==> src/rtl/ps2_pkg.sv <==
// Shared PS/2 receiver types and scancode prefix constants.
`timescale 1ns/1ps
package ps2_pkg;

  typedef enum logic [1:0] {
    ST_IDLE   = 2'd0,
    ST_DATA   = 2'd1,
    ST_PARITY = 2'd2,
    ST_STOP   = 2'd3
  } ps2_state_e;

  localparam logic [7:0] PS2_EXT = 8'hE0;
  localparam logic [7:0] PS2_BRK = 8'hF0;

endpackage

==> src/rtl/ps2_filter.sv <==
// Two-flop synchronizer followed by a run-length glitch filter for one PS/2 line.
// The filtered output only flips after FILTER_LEN consecutive synchronized
// samples disagree with it; everything resets to 1 so an idle bus stays idle.
`timescale 1ns/1ps
module ps2_filter #(
  parameter int FILTER_LEN = 8
) (
  input  logic clk_i,
  input  logic rst_i,
  input  logic raw_i,
  output logic filt_o
);

  localparam int CW = $clog2(FILTER_LEN + 1);
  localparam logic [CW-1:0] CNT_LOAD = CW'(FILTER_LEN - 1);

  logic          sync_q1;
  logic          sync_q2;
  logic [CW-1:0] cnt_q;

  // Synchronize the raw line, then down-count a run of disagreeing samples.
  always_ff @(posedge clk_i) begin
    if (rst_i) begin
      sync_q1 <= 1'b1;
      sync_q2 <= 1'b1;
      filt_o  <= 1'b1;
      cnt_q   <= CNT_LOAD;
    end else begin
      sync_q1 <= raw_i;
      sync_q2 <= sync_q1;
      if (sync_q2 == filt_o) begin
        cnt_q <= CNT_LOAD;
      end else if (cnt_q == '0) begin
        filt_o <= sync_q2;
        cnt_q  <= CNT_LOAD;
      end else begin
        cnt_q <= cnt_q - 1'b1;
      end
    end
  end

endmodule

==> src/rtl/ps2_receiver.sv <==
// PS/2 keyboard receiver: filters kclk/kdata, frames 11-bit packets and folds
// E0/F0 prefixes into flags that accompany the next scancode.
//
//   state     | meaning
//   ----------+-----------------------------------------------------------
//   ST_IDLE   | waiting for a falling edge with kdata=0 (start bit)
//   ST_DATA   | shifting in 8 data bits, LSB first
//   ST_PARITY | sampling the odd-parity bit
//   ST_STOP   | sampling the stop bit, then publishing byte or error
`timescale 1ns/1ps
module ps2_receiver
  import ps2_pkg::*;
#(
  parameter int FILTER_LEN     = 8,
  parameter int TIMEOUT_CYCLES = 200000
) (
  input  logic       clk_i,
  input  logic       rst_i,
  input  logic       kclk_i,
  input  logic       kdata_i,
  output logic [7:0] keycode_o,
  output logic       valid_o,
  output logic       break_o,
  output logic       extended_o,
  output logic       err_o,
  output logic       busy_o
);

  localparam int TW = $clog2(TIMEOUT_CYCLES + 1);
  localparam logic [TW-1:0] TMO_LOAD = TW'(TIMEOUT_CYCLES - 1);

  logic          kclk_f;
  logic          kdata_f;
  logic          kclk_q;
  logic          fall_edge;
  ps2_state_e    state_q;
  logic [7:0]    shreg_q;
  logic [2:0]    bit_cnt_q;
  logic          parity_ok_q;
  logic [TW-1:0] tmo_q;
  logic          ext_flag_q;
  logic          brk_flag_q;

  ps2_filter #(.FILTER_LEN(FILTER_LEN)) u_filt_kclk (
    .clk_i  (clk_i),
    .rst_i  (rst_i),
    .raw_i  (kclk_i),
    .filt_o (kclk_f)
  );

  ps2_filter #(.FILTER_LEN(FILTER_LEN)) u_filt_kdata (
    .clk_i  (clk_i),
    .rst_i  (rst_i),
    .raw_i  (kdata_i),
    .filt_o (kdata_f)
  );

  // Delay the filtered clock by one cycle to detect its 1->0 transition.
  always_ff @(posedge clk_i) begin
    if (rst_i) kclk_q <= 1'b1;
    else       kclk_q <= kclk_f;
  end

  assign fall_edge = kclk_q & ~kclk_f;
  assign busy_o    = (state_q != ST_IDLE);

  // Frame FSM with inter-edge timeout; valid/err are registered one-cycle pulses.
  always_ff @(posedge clk_i) begin
    if (rst_i) begin
      state_q     <= ST_IDLE;
      shreg_q     <= 8'h00;
      bit_cnt_q   <= 3'd0;
      parity_ok_q <= 1'b0;
      tmo_q       <= '0;
      ext_flag_q  <= 1'b0;
      brk_flag_q  <= 1'b0;
      keycode_o   <= 8'h00;
      valid_o     <= 1'b0;
      break_o     <= 1'b0;
      extended_o  <= 1'b0;
      err_o       <= 1'b0;
    end else begin
      valid_o <= 1'b0;
      err_o   <= 1'b0;
      if (fall_edge) begin
        tmo_q <= TMO_LOAD;
        case (state_q)
          ST_IDLE: begin
            if (!kdata_f) begin
              state_q   <= ST_DATA;
              bit_cnt_q <= 3'd0;
            end
          end
          ST_DATA: begin
            shreg_q <= {kdata_f, shreg_q[7:1]};
            if (bit_cnt_q == 3'd7) state_q <= ST_PARITY;
            else                   bit_cnt_q <= bit_cnt_q + 3'd1;
          end
          ST_PARITY: begin
            parity_ok_q <= ^{shreg_q, kdata_f};
            state_q     <= ST_STOP;
          end
          ST_STOP: begin
            state_q <= ST_IDLE;
            if (kdata_f && parity_ok_q) begin
              if (shreg_q == PS2_EXT) begin
                ext_flag_q <= 1'b1;
              end else if (shreg_q == PS2_BRK) begin
                brk_flag_q <= 1'b1;
              end else begin
                keycode_o  <= shreg_q;
                break_o    <= brk_flag_q;
                extended_o <= ext_flag_q;
                valid_o    <= 1'b1;
                ext_flag_q <= 1'b0;
                brk_flag_q <= 1'b0;
              end
            end else begin
              err_o      <= 1'b1;
              ext_flag_q <= 1'b0;
              brk_flag_q <= 1'b0;
            end
          end
          default: state_q <= ST_IDLE;
        endcase
      end else if (state_q != ST_IDLE) begin
        if (tmo_q == '0) begin
          state_q    <= ST_IDLE;
          err_o      <= 1'b1;
          ext_flag_q <= 1'b0;
          brk_flag_q <= 1'b0;
        end else begin
          tmo_q <= tmo_q - 1'b1;
        end
      end
    end
  end

endmodule

==> config.mk <==
export PLATFORM = ihp-sg13g2
export DESIGN_NAME = ps2_receiver
export DESIGN_NICKNAME = d
export VERILOG_FILES = /design/src/rtl/ps2_pkg.sv /design/src/rtl/ps2_filter.sv /design/src/rtl/ps2_receiver.sv
export SDC_FILE = /design/constraint.sdc
export NUM_CORES = 1
export LEC_CHECK = 0
export BUFFER_PORTS_ARGS = -buffer_cell sg13g2_buf_2
export CORE_ASPECT_RATIO = 0.7
export CORE_MARGIN = 35
export CORE_UTILIZATION = 64
export CTS_BUF_LIST = sg13g2_buf_16
export DETAILED_ROUTE_END_ITERATION = 6
export GPL_TIMING_DRIVEN = 0
export PLACE_DENSITY_LB_ADDON = 0.2
export SLEW_MARGIN = 20
export SYNTH_ARGS = -nofsm -noshare
export SYNTH_HDL_FRONTEND = slang
export SYNTH_SLANG_ARGS = --single-unit
==> constraint.sdc <==
create_clock -name clk_i -period 3.6 [get_ports clk_i]
set_input_delay 0.72 -clock clk_i [delete_from_list [all_inputs] [get_ports clk_i]]
set_output_delay 0.72 -clock clk_i [all_outputs]
set_load 0.01 [all_outputs]
==> ihp-sg13g2_excerpts/config.mk <==
# From ihp-sg13g2/config.mk (excerpt)
# The design's config.mk overrides what is set with ?=.
export DONT_USE_CELLS += \
sg13g2_lgcp_1 \
sg13g2_sighold \
sg13g2_slgcp_1 \
sg13g2_dfrbp_2
export MIN_ROUTING_LAYER    ?= Metal2
export MAX_ROUTING_LAYER    ?= Metal5
==> ihp-sg13g2_excerpts/tech.lef <==
# From ihp-sg13g2/lef/sg13g2_tech.lef (excerpt)
LAYER Metal1
  TYPE ROUTING ;
  DIRECTION HORIZONTAL ;
  PITCH 0.42 ;
  WIDTH 0.16 ;
END Metal1
LAYER Metal2
  TYPE ROUTING ;
  DIRECTION VERTICAL ;
  PITCH 0.48 ;
  WIDTH 0.20 ;
END Metal2
LAYER Metal3
  TYPE ROUTING ;
  DIRECTION HORIZONTAL ;
  PITCH 0.42 ;
  WIDTH 0.20 ;
END Metal3
LAYER Metal4
  TYPE ROUTING ;
  DIRECTION VERTICAL ;
  PITCH 0.48 ;
  WIDTH 0.20 ;
END Metal4
LAYER Metal5
  TYPE ROUTING ;
  DIRECTION HORIZONTAL ;
  PITCH 0.42 ;
  WIDTH 0.20 ;
END Metal5
# From ihp-sg13g2/lef/sg13g2_stdcell.lef (excerpt)
SITE CoreSite
  CLASS CORE ;
  SIZE 0.48 BY 3.78 ;
END CoreSite
==> ihp-sg13g2_excerpts/setRC.tcl <==
# From ihp-sg13g2/setRC.tcl (excerpt)
# Resistance in kohm and capacitance in pF, per um of wire. Final timing uses extracted values instead.
set_layer_rc -layer Metal2 -resistance 2.53519E-03 -capacitance 1.69121E-04
set_layer_rc -layer Metal3 -resistance 1.54329E-03 -capacitance 1.82832E-04
set_layer_rc -layer Metal4 -resistance 6.31424E-04 -capacitance 1.66454E-04
set_layer_rc -layer Metal5 -resistance 6.84051E-04 -capacitance 8.57431E-05
set_wire_rc -signal -resistance 2.07259E-03 -capacitance 1.73072E-04
set_wire_rc -clock -resistance 2.48603E-03 -capacitance 1.44812E-04
==> ihp-sg13g2_excerpts/cells.lib <==
/* An excerpt, not the whole library; the values are those that the flow read. Cells: for some kinds
   of gate, the type with the most total area after synthesis of the first run. It also covers part
   of the worst setup path after layout of the first run. Delay tables are given for some arcs of
   that path, cut to the rows and columns near its slews and loads. Everything else is left out. */
/* ihp-sg13g2/lib/sg13g2_stdcell_typ_1p20V_25C.lib */
library (sg13g2_stdcell_typ_1p20V_25C) {
  delay_model : table_lookup;
  capacitive_load_unit (1,pf);
  leakage_power_unit : "1pW";
  time_unit : "1ns";
  voltage_unit : "1V";
  input_threshold_pct_fall : 50;
  input_threshold_pct_rise : 50;
  nom_temperature : 25;
  nom_voltage : 1.2;
  output_threshold_pct_fall : 50;
  output_threshold_pct_rise : 50;
  slew_lower_threshold_pct_fall : 20;
  slew_lower_threshold_pct_rise : 20;
  slew_upper_threshold_pct_fall : 80;
  slew_upper_threshold_pct_rise : 80;
  operating_conditions (sg13g2_stdcell_typ_1p20V_25C) {
    process : 1;
    temperature : 25;
    voltage : 1.2;
  }
  lu_table_template (TIMING_DELAY_7x7ds1) {
    variable_1 : input_net_transition;
    variable_2 : total_output_net_capacitance;
  }
  cell (sg13g2_a21oi_1) {
    area : 9.072;
    cell_leakage_power : 114.477;
    pin (Y) {
      direction : "output";
      function : "!((A1*A2)+B1)";
    }
    pin (A1) {
      direction : "input";
      capacitance : 0.00301392;
      rise_capacitance : 0.00298592;
      fall_capacitance : 0.00304192;
    }
    pin (A2) {
      direction : "input";
      capacitance : 0.00304949;
      rise_capacitance : 0.00309582;
      fall_capacitance : 0.00300316;
    }
    pin (B1) {
      direction : "input";
      capacitance : 0.00287829;
      rise_capacitance : 0.0029488;
      fall_capacitance : 0.00280779;
    }
  }
  cell (sg13g2_buf_2) {
    area : 9.072;
    pin (X) {
      direction : "output";
      function : "A";
      timing () {
        related_pin : "A";
        timing_sense : positive_unate;
        timing_type : combinational;
        cell_fall (TIMING_DELAY_7x7ds1) {
          index_1 ("0.0186, 0.0966, 0.174, 0.3294");
          index_2 ("0.001, 0.0468, 0.078");
          values ( \
            "0.0610477, 0.122568, 0.157706", \
            "0.0973287, 0.160149, 0.195372", \
            "0.121182, 0.185907, 0.221283", \
            "0.154834, 0.224317, 0.259635" \
          );
        }
      }
    }
    pin (A) {
      direction : "input";
      capacitance : 0.00261926;
      rise_capacitance : 0.002663;
      fall_capacitance : 0.00257552;
    }
  }
  cell (sg13g2_dfrbpq_1) {
    area : 48.9888;
    cell_leakage_power : 510.516;
    pin (Q) {
      direction : "output";
      function : "IQ";
      timing () {
        related_pin : "CLK";
        timing_sense : non_unate;
        timing_type : rising_edge;
        cell_fall (TIMING_DELAY_7x7ds1) {
          index_1 ("0.0186, 0.0966");
          index_2 ("0.001, 0.0234");
          values ( \
            "0.154285, 0.209118", \
            "0.191894, 0.246853" \
          );
        }
      }
    }
    pin (CLK) {
      direction : "input";
      capacitance : 0.00276968;
      rise_capacitance : 0.00296935;
      fall_capacitance : 0.00253673;
    }
    pin (D) {
      direction : "input";
      capacitance : 0.00141962;
      rise_capacitance : 0.00140953;
      fall_capacitance : 0.00142972;
    }
    pin (RESET_B) {
      direction : "input";
      capacitance : 0.00508666;
      rise_capacitance : 0.00509659;
      fall_capacitance : 0.00507838;
    }
    ff (IQ,IQN) {
      clear : "RESET_B'";
      clocked_on : "CLK";
      next_state : "D";
    }
  }
  cell (sg13g2_inv_1) {
    area : 5.4432;
    pin (Y) {
      direction : "output";
      function : "!(A)";
      timing () {
        related_pin : "A";
        timing_sense : negative_unate;
        timing_type : combinational;
        cell_fall (TIMING_DELAY_7x7ds1) {
          index_1 ("0.0186, 0.0966, 0.174");
          index_2 ("0.0234, 0.039, 0.0648");
          values ( \
            "0.0721482, 0.106608, 0.163526", \
            "0.11785, 0.155482, 0.21366", \
            "0.151895, 0.196172, 0.259858" \
          );
        }
      }
    }
    pin (A) {
      direction : "input";
      capacitance : 0.00286745;
      rise_capacitance : 0.0029192;
      fall_capacitance : 0.00281571;
    }
  }
  cell (sg13g2_mux2_1) {
    area : 18.144;
    cell_leakage_power : 246.339;
    pin (X) {
      direction : "output";
      function : "(!S*A0)+(S*A1)";
    }
    pin (A0) {
      direction : "input";
      capacitance : 0.00278055;
      rise_capacitance : 0.00282301;
      fall_capacitance : 0.00273808;
    }
    pin (A1) {
      direction : "input";
      capacitance : 0.00288461;
      rise_capacitance : 0.0029269;
      fall_capacitance : 0.00284232;
    }
    pin (S) {
      direction : "input";
      capacitance : 0.00505031;
      rise_capacitance : 0.00509659;
      fall_capacitance : 0.00500403;
    }
  }
  cell (sg13g2_nand2_1) {
    area : 7.2576;
    cell_leakage_power : 81.2456;
    pin (Y) {
      direction : "output";
      function : "!(A*B)";
    }
    pin (A) {
      direction : "input";
      capacitance : 0.00288593;
      rise_capacitance : 0.00292764;
      fall_capacitance : 0.00284422;
    }
    pin (B) {
      direction : "input";
      capacitance : 0.00297812;
      rise_capacitance : 0.00309603;
      fall_capacitance : 0.0028602;
    }
  }
  cell (sg13g2_nor2_1) {
    area : 7.2576;
    pin (Y) {
      direction : "output";
      function : "!(A+B)";
      timing () {
        related_pin : "B";
        timing_sense : negative_unate;
        timing_type : combinational;
        cell_rise (TIMING_DELAY_7x7ds1) {
          index_1 ("0.0966, 0.174, 0.3294");
          index_2 ("0.001, 0.0234");
          values ( \
            "0.0583183, 0.203188", \
            "0.0706742, 0.236449", \
            "0.0875366, 0.294866" \
          );
        }
      }
    }
    pin (A) {
      direction : "input";
      capacitance : 0.00304068;
      rise_capacitance : 0.00301218;
      fall_capacitance : 0.00306918;
    }
    pin (B) {
      direction : "input";
      capacitance : 0.00291906;
      rise_capacitance : 0.00299277;
      fall_capacitance : 0.00284534;
    }
  }
}
# After elaboration in Yosys (flattened, before gate mapping)
# Cells that the tools add are included.
[totals] register_bits=61 input_bits=4 output_inout_bits=13 word_cells=107
[op_classes] add_sub_neg=4 n_eq_ne=16 muxes=30 bitwise_logic=10 reduce_logical=25
[op_table] operator="18-bit 2-to-1 mux" n=3
[op_table] operator="18-bit zero test" n=1
[op_table] operator="1-bit 2-to-1 mux" n=18
[op_table] operator="18-bit by 1-bit subtractor with 18-bit output, second input constant" n=1
[op_table] operator="8-bit equality test, second input constant" n=2
[op_table] operator="4-bit AND reduction" n=4
[op_table] operator="2-bit AND reduction" n=6
[op_table] operator="2-bit 2-to-1 mux" n=5
[op_table] operator="3-bit != test, second input constant" n=3
[op_table] operator="1-bit inverter" n=9
[op_table] operator="9-bit XOR reduction" n=1
[op_table] operator="4-bit zero test" n=2
[op_table] operator="2-bit one-hot mux with 4 select lines" n=1
[op_table] operator="2-bit nonzero test" n=4
[op_table] operator="4-bit by 1-bit subtractor with 4-bit output, second input constant" n=2
[op_table] operator="3-bit 2-to-1 mux" n=2
[op_table] operator="2-bit != test, second input constant" n=3
[op_table] operator="3-bit one-hot mux with 2 select lines" n=1
[op_table] operator="3-bit OR reduction" n=2
[op_table] operator="5-bit AND reduction" n=1
[op_table] operator="5-bit OR reduction" n=1
[op_table] operator="2-bit equality test, second input constant" n=2
[op_table] operator="4-bit != test, second input constant" n=1
[op_table] operator="3-bit by 1-bit adder with 3-bit output, second input constant" n=1
[op_table] operator="other kinds (8)" n=9

# Depth between registers and ports, before layout
# Gate-level depths: netlist of the first run.
[logic_depth] ltp_word=6 depth_mapped=7 depth_no_buf=6

# By module
# Synthesis of the first run repeated with hierarchy kept, for this count alone.
[unflattened] hier_cells=309 area_unflattened_um2=5474.0
[modules_own_cells] module="ps2_receiver" instances=1 cells_each=263 area_per_inst_um2=4418.0 seq_area_each_um2=2302.5
[modules_own_cells] module="ps2_filter" instances=2 cells_each=23 area_per_inst_um2=528.0 seq_area_each_um2=342.9

# Worst setup path before layout of the first run
# Ideal clock, no wire load.
[synth_path] path_kind="reg-to-output" start="register state_q[1]" end="output port busy_o" arrival_ns=0.620 required_ns=2.880 path_slack_ns=2.260 path_stages_with_launch=4 n_path_buf=1 path_cell_list="dfrbpq_1 -> buf_2 -> nor2_1 -> inv_1"
[synth_via] elab_chain_len=1
[synth_rtl] item="start: declaration" line="ps2_receiver.sv:36" text="ps2_state_e state_q;"
[synth_rtl] item="start signal: assignment" line="ps2_receiver.sv:70" text="state_q <= ST_IDLE;"
[synth_rtl] item="start signal: assignment" line="ps2_receiver.sv:90" text="state_q <= ST_DATA;"
[synth_rtl] item="start signal: assignment" line="ps2_receiver.sv:96" text="if (bit_cnt_q == 3'd7) state_q <= ST_PARITY;"
[synth_rtl] item="2-bit nonzero test" line="ps2_receiver.sv:65" text="assign busy_o = (state_q != ST_IDLE);"
[synth_rtl] item="end: declaration" line="ps2_receiver.sv:26" text="output logic busy_o"
# No other way between the ends.

# Worst setup path after layout of the first run
# Same ends and word-level chain as after synthesis.

# The excerpt's cells in the synthesized netlist of the first run
[synth_cells_by_type] cell_type="dfrbpq_1" n=61 total_area_um2=2988.3
[synth_cells_by_type] cell_type="a21oi_1" n=33 total_area_um2=299.4
[synth_cells_by_type] cell_type="nand2_1" n=33 total_area_um2=239.5
[synth_cells_by_type] cell_type="mux2_1" n=10 total_area_um2=181.4
[synth_cells_by_type] cell_type="nor2_1" n=18 total_area_um2=130.6
[synth_cells_by_type] cell_type="inv_1" n=8 total_area_um2=43.5
[synth_cells_by_type] cell_type="buf_2" n=2 total_area_um2=18.1
[synth_cells_by_type] cell_type="types not in the excerpt (22)" n=140 total_area_um2=1489.6
[synth_cells_by_type] cell_type="total" n=305 total_area_um2=5390.6

# Worst setup path after layout of the first run, arc by arc
# With extracted wires. A load is pins plus wire; the timer also models wire resistance, so a delay can differ from the table's value at that load.
[layout_path_start] path_kind="reg-to-output" launch_clock_arrival_ns=0.2107
[layout_arcs] cell_type="dfrbpq_1" pins="CLK->Q" edge_in_out="rise->fall" wire_delay_in_ns=0.0000 input_transition_ns=0.0225 load_pF=0.0050 arc_delay_ns=0.1658 t_out_ns=0.3765
[layout_arcs] cell_type="buf_2" pins="A->X" edge_in_out="fall->fall" wire_delay_in_ns=0.0000 input_transition_ns=0.0250 load_pF=0.0136 arc_delay_ns=0.0810 t_out_ns=0.4576
[layout_arcs] cell_type="buf_1" pins="A->X" edge_in_out="fall->fall" wire_delay_in_ns=0.0001 input_transition_ns=0.0330 load_pF=0.0351 arc_delay_ns=0.1402 t_out_ns=0.5978
[layout_arcs] cell_type="nor2_1" pins="B->Y" edge_in_out="fall->rise" wire_delay_in_ns=0.0001 input_transition_ns=0.1139 load_pF=0.0092 arc_delay_ns=0.1160 t_out_ns=0.7139
[layout_arcs] cell_type="buf_1" pins="A->X" edge_in_out="rise->rise" wire_delay_in_ns=0.0001 input_transition_ns=0.1043 load_pF=0.0385 arc_delay_ns=0.1933 t_out_ns=0.9074
[layout_arcs] cell_type="inv_1" pins="A->Y" edge_in_out="rise->fall" wire_delay_in_ns=0.0003 input_transition_ns=0.1620 load_pF=0.0320 arc_delay_ns=0.1702 t_out_ns=1.0779
[layout_arcs] cell_type="buf_2" pins="A->X" edge_in_out="fall->fall" wire_delay_in_ns=0.0004 input_transition_ns=0.1278 load_pF=0.0164 arc_delay_ns=0.1282 t_out_ns=1.2065
[layout_capture] arrival_ns=1.2069 required_ns=2.8800 path_slack_ns=1.6731

==> impl_metrics.env, run 1 <==
export IMPL_vias=2447
export IMPL_dr_wl_metal4_um=614
export IMPL_reg2reg_to="keycode_o[2]"
export IMPL_setup_tns_ns=0
export IMPL_root_buffer="buf_16"
export IMPL_antenna_found_initial=0
export IMPL_grt_util_all_layers_pct=5.17
export IMPL_period_needed_ns=1.93
export IMPL_clkTransAtPathRegs_ns=0.02
export IMPL_stdcell_count=414
export IMPL_worstSetupStartpointType="register"
export IMPL_place_hpwl_um=7060
export IMPL_grt_max_degree=17
export IMPL_core_area_mm2=0.00786
export IMPL_cts_tree="built"
export IMPL_final_cell_mix="dfrbpq_1 (61), tiehi (61), nand2_1 (33), a21oi_1 (33), buf_1 (23)"
export IMPL_drtIter0Drc=115
export IMPL_htree_num_levels=4
export IMPL_rows=19
export IMPL_route_detailed_drc=0
export IMPL_layout_drive_gt1_share_pct=9.18
export IMPL_die_h_um=147
export IMPL_synth_cell_area_mm2=0.00539
export IMPL_endpoint_kind="output port"
export IMPL_rsz0062_at_grt="no"
export IMPL_period_share_pct=53.5
export IMPL_fill_cells=266
export IMPL_dr_pass1_iters=4
export IMPL_cts_setup_buffers=0
export IMPL_pre_cts_slack_ns=1.88
export IMPL_hp_class="register to register"
export IMPL_cts_hold_buf=0
export IMPL_ant_nets=0
export IMPL_portBuffers=16
export IMPL_ys_types=29
export IMPL_drv_cap=0
export IMPL_reg2reg_depth=8
export IMPL_ir_worst_vdd_mv=2.54
export IMPL_violations="max-fanout violations"
export IMPL_syn_to_final_growth_pct=27.1
export IMPL_grt_overflow_total=0
export IMPL_ys_seq_area_share_pct=55.4
export IMPL_hold_start="u_filt_kclk.sync_q1"
export IMPL_max_freq_mhz=519
export IMPL_initial_utilization_pct=68.6
export IMPL_syn_area_per_cell_um2=17.7
export IMPL_pwr_density_cell_mw_per_mm2=269
export IMPL_relSlewSlack_pct=87.2
export IMPL_holdWs_ns=0.287
export IMPL_layout_setup_ws_ns=1.67
export IMPL_avgRoutedWirePerCell_um=23.6
export IMPL_n_tap_cell=0
export IMPL_synth_seq_cells=61
export IMPL_die_area_mm2=0.0264
export IMPL_grt_pass1_wl_um=15600
export IMPL_ff2ff_setup_slack_ns=1.85
export IMPL_netlist_instances=305
export IMPL_setup_viol=0
export IMPL_ioPinCount=17
export IMPL_grt_pass1_vias=2466
export IMPL_utilization_pct=87.2
export IMPL_cts_buffer_depth=2
export IMPL_path_class="register to output port"
export IMPL_ctsResizeCount=0
export IMPL_routed_wl_um=9760
export IMPL_drv_fanout=1
export IMPL_gp_congestion=0.475
export IMPL_wl_metal2_um=5020
export IMPL_drv_slew=0
export IMPL_nets=417
export IMPL_min_to="u_filt_kclk.sync_q2"
export IMPL_crit_start="state_q[1]"
export IMPL_reg2reg_from="u_filt_kclk.filt_o"
export IMPL_skew_ns=0.00826
export IMPL_p_leak_nw=116
export IMPL_synthFlopType="dfrbpq_1"
export IMPL_diodes=0
export IMPL_numCtsBuffers=17
export IMPL_holdPathStages=1
export IMPL_yosys_warnings=1
export IMPL_hold_violations=0
export IMPL_via_per_inst=5.91
export IMPL_crit_arrival_ns=1.21
export IMPL_tightestPinTransition_ns=0.322
export IMPL_worstPathRequired_ns=2.88
export IMPL_status="finished with violations"
export IMPL_clkSinkCount=61
export IMPL_fp_dieW_um=180
export IMPL_clock_latency_ns=0.21
export IMPL_cp_max_fo=8
export IMPL_place_inst=394
export IMPL_wl_metal3_um=4110
==> critical path, cell delays in order, from the launching register on <==
cell	delay, ns
dfrbpq_1	0.17
buf_2	0.08
buf_1	0.14
nor2_1	0.12
buf_1	0.19
inv_1	0.17
buf_2	0.13
==> layout make-up <==
cell class | instances | area, um^2 | area share, %
Buffer | 13 | 105 | 1.54
Clock buffer | 17 | 771 | 11.3
Clock inverter | 3 | 16.3 | 0.238
Inverter | 8 | 43.5 | 0.635
Multi-Input combinational cell | 222 | 2250 | 32.8
Sequential cell | 61 | 2990 | 43.6
Tie cell | 61 | 443 | 6.46
Timing Repair Buffer | 29 | 240 | 3.49
==> where the power goes <==
part | internal (mW) | total [mW] | switching, mW
Sequential | 0.904 | 0.905 | 0.000917
Clock | 0.681 | 0.919 | 0.237
Combinational | 0.00404 | 0.0204 | 0.0164
Total | 1.59 | 1.84 | 0.254
==> registers in the layout, summed over array words and instances, names as in the netlist, 2 cells and up <==
signal and flops:
shreg_q 8, tmo_q 18, u_filt_kclk.cnt_q 4, bit_cnt_q 3
state_q 2, keycode_o 8, u_filt_kdata.cnt_q 4
==> worst max path at each step <==
stage,end,slack (ns),cells after the start
3_3_place_gp,busy_o,1.97,4
4_1_cts,busy_o,1.67,6
3_5_place_dp,keycode_o[1],1.88,7
6_report,busy_o,1.67,6
2_1_floorplan,busy_o,2.26,3
5_1_grt,busy_o,1.59,6
==> per-stage QoR <==
| step | instance area [um^2] | total power [mW] |
|---|---|---|
| after global routing | 6850 | 1.88 |
| after CTS | 6850 | 1.85 |
| after detailed placement | 6070 | 0.929 |
| after floorplan | 5830 | 0.923 |
| after global placement | 5970 | 0.928 |
| final | 6850 | 1.84 |
==> routing by layer <==
layer | GRT usage, % | share of wire [%] | up-vias
Metal1 | - | - | 1261
Metal2 | 13.2 | 51 | 1067
Metal3 | 7.93 | 42 | 115
Metal4 | 0.0659 | 6.3 | 4
Metal5 | 0 | 0.13 | -
==> synthesized netlist by cell type (2+ instances only) <==
library cell	n	share of area (%)
nor2b_1	2	0.34
or3_1	5	1.2
nor3_1	20	3.4
xnor2_1	12	3.2
and4_1	2	0.54
or2_1	12	2.0
or4_1	4	1.1
nand4_1	5	1.0
xor2_1	7	1.9
dfrbpq_1	61	55
a221oi_1	2	0.54
nor4_1	6	1.2
o21ai_1	16	2.7
nand2_1	33	4.4
a21oi_1	33	5.6
nand3b_1	5	1.2
inv_1	8	0.81
buf_1	10	1.3
and2_1	11	1.9
and3_1	4	0.94
nor2_1	18	2.4
nand3_1	5	0.84
mux2_1	10	3.4
buf_2	2	0.34
nand2b_1	8	1.3
==> cell families after synthesis <==
| kind of cell | after synthesis | synth area share (%) |
|---|---|---|
| muxes | 10 | 3.37 |
| xor gates and xnor gates | 19 | 5.12 |
| buffers and inverters | 21 | 2.76 |
| DFF | 61 | 55.4 |
| and+or+nand+nor | 142 | 24.4 |
| AOI/OAI and AO/OA | 51 | 8.78 |
| other | 1 | 0.135 |
Power figures use the tool's default switching activity.
==> inputs of run 2 (changes only) <==
--- a/config.mk
+++ b/config.mk
@@ -5,10 +5,11 @@
 export SDC_FILE = /design/constraint.sdc
 export NUM_CORES = 1
 export LEC_CHECK = 0
+export ABC_AREA = 1
 export BUFFER_PORTS_ARGS = -buffer_cell sg13g2_buf_2
 export CORE_ASPECT_RATIO = 0.7
 export CORE_MARGIN = 35
-export CORE_UTILIZATION = 64
+export CORE_UTILIZATION = 60
 export CTS_BUF_LIST = sg13g2_buf_16
 export DETAILED_ROUTE_END_ITERATION = 6
 export GPL_TIMING_DRIVEN = 0
==> constraint.sdc (replaced) <==
create_clock -name clk_i -period 2 [get_ports clk_i]
set_input_delay 0.4 -clock clk_i [delete_from_list [all_inputs] [get_ports clk_i]]
set_output_delay 0.4 -clock clk_i [all_outputs]
set_load 0.01 [all_outputs]
==> run 2 against run 1 <==
The flow still finishes with violations (max-fanout violations); final area grew 0.56%; area after synthesis grew 0.71%; non-clock buffer count shrank 1; global-route usage shrank 0.26 points; cell count grew 9.7%; core utilization shrank 6.7 points; total power grew 81%; via count grew 4.9%; first-iteration DRC count grew 53%; critical path type is now register to register.
==> impl_metrics.env, run 2 <==
export IMPL_worstSetupStartpointType="register"
export IMPL_worstPathRequired_ns=2.08
export IMPL_period_share_pct=85.6
export IMPL_core_area_mm2=0.00856
export IMPL_synthFlopType="dfrbpq_1"
export IMPL_cts_buffer_depth=2
export IMPL_ys_seq_area_share_pct=55.0
export IMPL_clkTransAtPathRegs_ns=0.02
export IMPL_slowest_delay_ns=0.24
export IMPL_grt_overflow_total=0
export IMPL_hold_start="u_filt_kdata.sync_q1"
export IMPL_cts_tree="built"
export IMPL_utilization_pct=80.5
export IMPL_nets=457
export IMPL_synthTopCellsByArea="dfrbpq_1 (55%), a21oi_1 (8.9%), o21ai_1 (7.4%)"
export IMPL_grt_max_degree=17
export IMPL_dr_pass1_iters=4
export IMPL_fp_dieW_um=184
export IMPL_cts_setup_buffers=0
export IMPL_final_cell_mix="dfrbpq_1 (61), tiehi (61), a21oi_1 (53)"
export IMPL_numCtsBuffers=17
export IMPL_ir_worst_vdd_mv=4.05
export IMPL_skew_ns=0.00886
export IMPL_die_h_um=150
export IMPL_root_buffer="buf_16"
export IMPL_drv_cap=0
export IMPL_max_freq_mhz=584
export IMPL_tightestPinTransition_ns=0.251
export IMPL_synth_top_area_share_pct=55.0
export IMPL_yosysMostFrequentCell="dfrbpq_1"
export IMPL_grt_pass1_vias=2542
export IMPL_via_per_inst=5.65
export IMPL_wl_metal2_um=4840
export IMPL_dr_wl_metal4_um=370
export IMPL_reg2reg_from="tmo_q[2]"
export IMPL_drv_slew=0
export IMPL_pwr_density_cell_mw_per_mm2=485
export IMPL_setup_viol=0
export IMPL_synth_cell_area_mm2=0.00543
export IMPL_htree_num_levels=4
export IMPL_setup_tns_ns=0
export IMPL_wl_metal3_um=4390
export IMPL_grt_pass1_wl_um=15700
export IMPL_timing_critical_path_cells="nor3_1 > nand2_2 > nor2_2 > nand3_1 > nand2_2 > buf_1 > buf_8 > buf_1 > nand3_1 > a21oi_1"
export IMPL_drv_fanout=1
export IMPL_drtIter0Drc=176
export IMPL_die_area_mm2=0.0275
export IMPL_grt_util_all_layers_pct=4.90
export IMPL_ys_types=28
export IMPL_syn_to_final_growth_pct=26.9
export IMPL_crit_start="tmo_q[2]"
export IMPL_gp_congestion=0.468
export IMPL_antenna_found_initial=0
export IMPL_p_leak_nw=157
export IMPL_netlist_instances=345
export IMPL_top_regs="tmo_q (18), keycode_o (8), shreg_q (8)"
export IMPL_route_detailed_drc=0
export IMPL_clkSinkCount=61
export IMPL_largest_register_ffs=18
export IMPL_ys_top_cells_by_count="dfrbpq_1 (61), a21oi_1 (53), o21ai_1 (44), inv_1 (40), nand2_1 (35)"
export IMPL_place_hpwl_um=7050
export IMPL_crit_arrival_ns=1.79
export IMPL_hold_violations=0
export IMPL_clock_latency_ns=0.21
export IMPL_portBuffers=16
export IMPL_rsz0062_at_grt="no"
export IMPL_max_flop_register="tmo_q"
export IMPL_cp_max_fo=8
export IMPL_n_tap_cell=0
export IMPL_synth_seq_cells=61
export IMPL_layout_drive_gt1_share_pct=9.91
export IMPL_avgRoutedWirePerCell_um=21.1
export IMPL_status="finished with violations"
export IMPL_vias=2566
export IMPL_endpoint_kind="register"
export IMPL_violations="max-fanout violations"
export IMPL_syn_area_per_cell_um2=15.7
export IMPL_path_class="register to register"
export IMPL_ff2ff_setup_slack_ns=0.29
export IMPL_ctsResizeCount=0
export IMPL_diodes=0
export IMPL_cts_hold_buf=0
export IMPL_synth_area_leader_cell="dfrbpq_1"
export IMPL_period_needed_ns=1.71
export IMPL_cp_slowest_cell="buf_1"
export IMPL_yosys_warnings=1
export IMPL_ant_nets=0
export IMPL_rows=20
export IMPL_routed_wl_um=9600
export IMPL_initial_utilization_pct=63.4
export IMPL_relSlewSlack_pct=90.0
export IMPL_ioPinCount=17
export IMPL_hp_class="register to register"
-- run 2: changes by cell type in the layout (fill, tap and decap cells not counted), moves of 9 or more --
| cell | change |
|---|---|
| inv_1 | +32 |
| o21ai_1 | +28 |
| a21oi_1 | +20 |
| nand3_1 | +14 |
| and2_1 | -9 |
| nor3_1 | -9 |
| mux2_1 | -10 |
| or2_1 | -12 |
-- run 2: per-stage QoR --
step / power (mW) / cells / instance area [um^2] / hold slack (ns) / setup slack (ns)
3_5_place_dp: 1.69 / 434 / 6100 / 0.266 / 0.313
2_1_floorplan: 1.68 / 405 / 5860 / 0.253 / 0.895
5_1_grt: 3.41 / 454 / 6890 / 0.289 / 0.117
4_1_cts: 3.35 / 454 / 6890 / 0.280 / 0.278
6_report: 3.34 / 454 / 6890 / 0.275 / 0.289
3_3_place_gp: 1.69 / 421 / 6010 / 0.258 / 0.714
-- run 2: path summary, 6_finish.rpt --
kind,endpoint,cells past startpoint
min reg2reg,u_filt_kdata.sync_q2,1
max,tmo_q[10],10
max reg2reg,tmo_q[10],10
min,u_filt_kdata.sync_q2,1
-- run 2: area by class of cell --
cell class                 instances  area [um^2]
multi-input combinational        229         2080
timing repair buffer              29          240
sequential                        61         2990
tie                               61          443
fill                             333         1670
clock buffer                      17          771
inverter                          42          236
buffer                            12          122
clock inverter                     3         16.3
-- run 2: logic make-up after synthesis --
family,Yosys count,share of synthesized area [%]
AOI/OAI and AO/OA,100,16.9
and+or+nand+nor,119,18.6
xor gates and xnor gates,10,2.67
buffers and inverters,54,6.58
other,1,0.134
DFF,61,55.0
-- run 2: power by group --
part	switching (mW)	total (mW)	internal, mW
registers	0.00303	1.63	1.63
logic	0.0399	0.0524	0.0124
clock network	0.431	1.66	1.23
-- run 2: metal layers --
| layer | part of all wire [%] | GRT usage [%] | vias to the layer above |
|---|---|---|---|
| Metal5 | 0 | 0 | - |
| Metal4 | 3.9 | 0.0161 | 0 |
| Metal3 | 46 | 8.12 | 74 |
| Metal2 | 50 | 11.9 | 1136 |
| Metal1 | - | - | 1356 |
-- run 2: critical path: cells and delay by family, from the launching register on --
family / cells / cell delay, ns
AOI/OAI and AO/OA: 1 / 0.09
buffers and inverters: 3 / 0.55
DFF: 1 / 0.20
and+or+nand+nor: 6 / 0.74
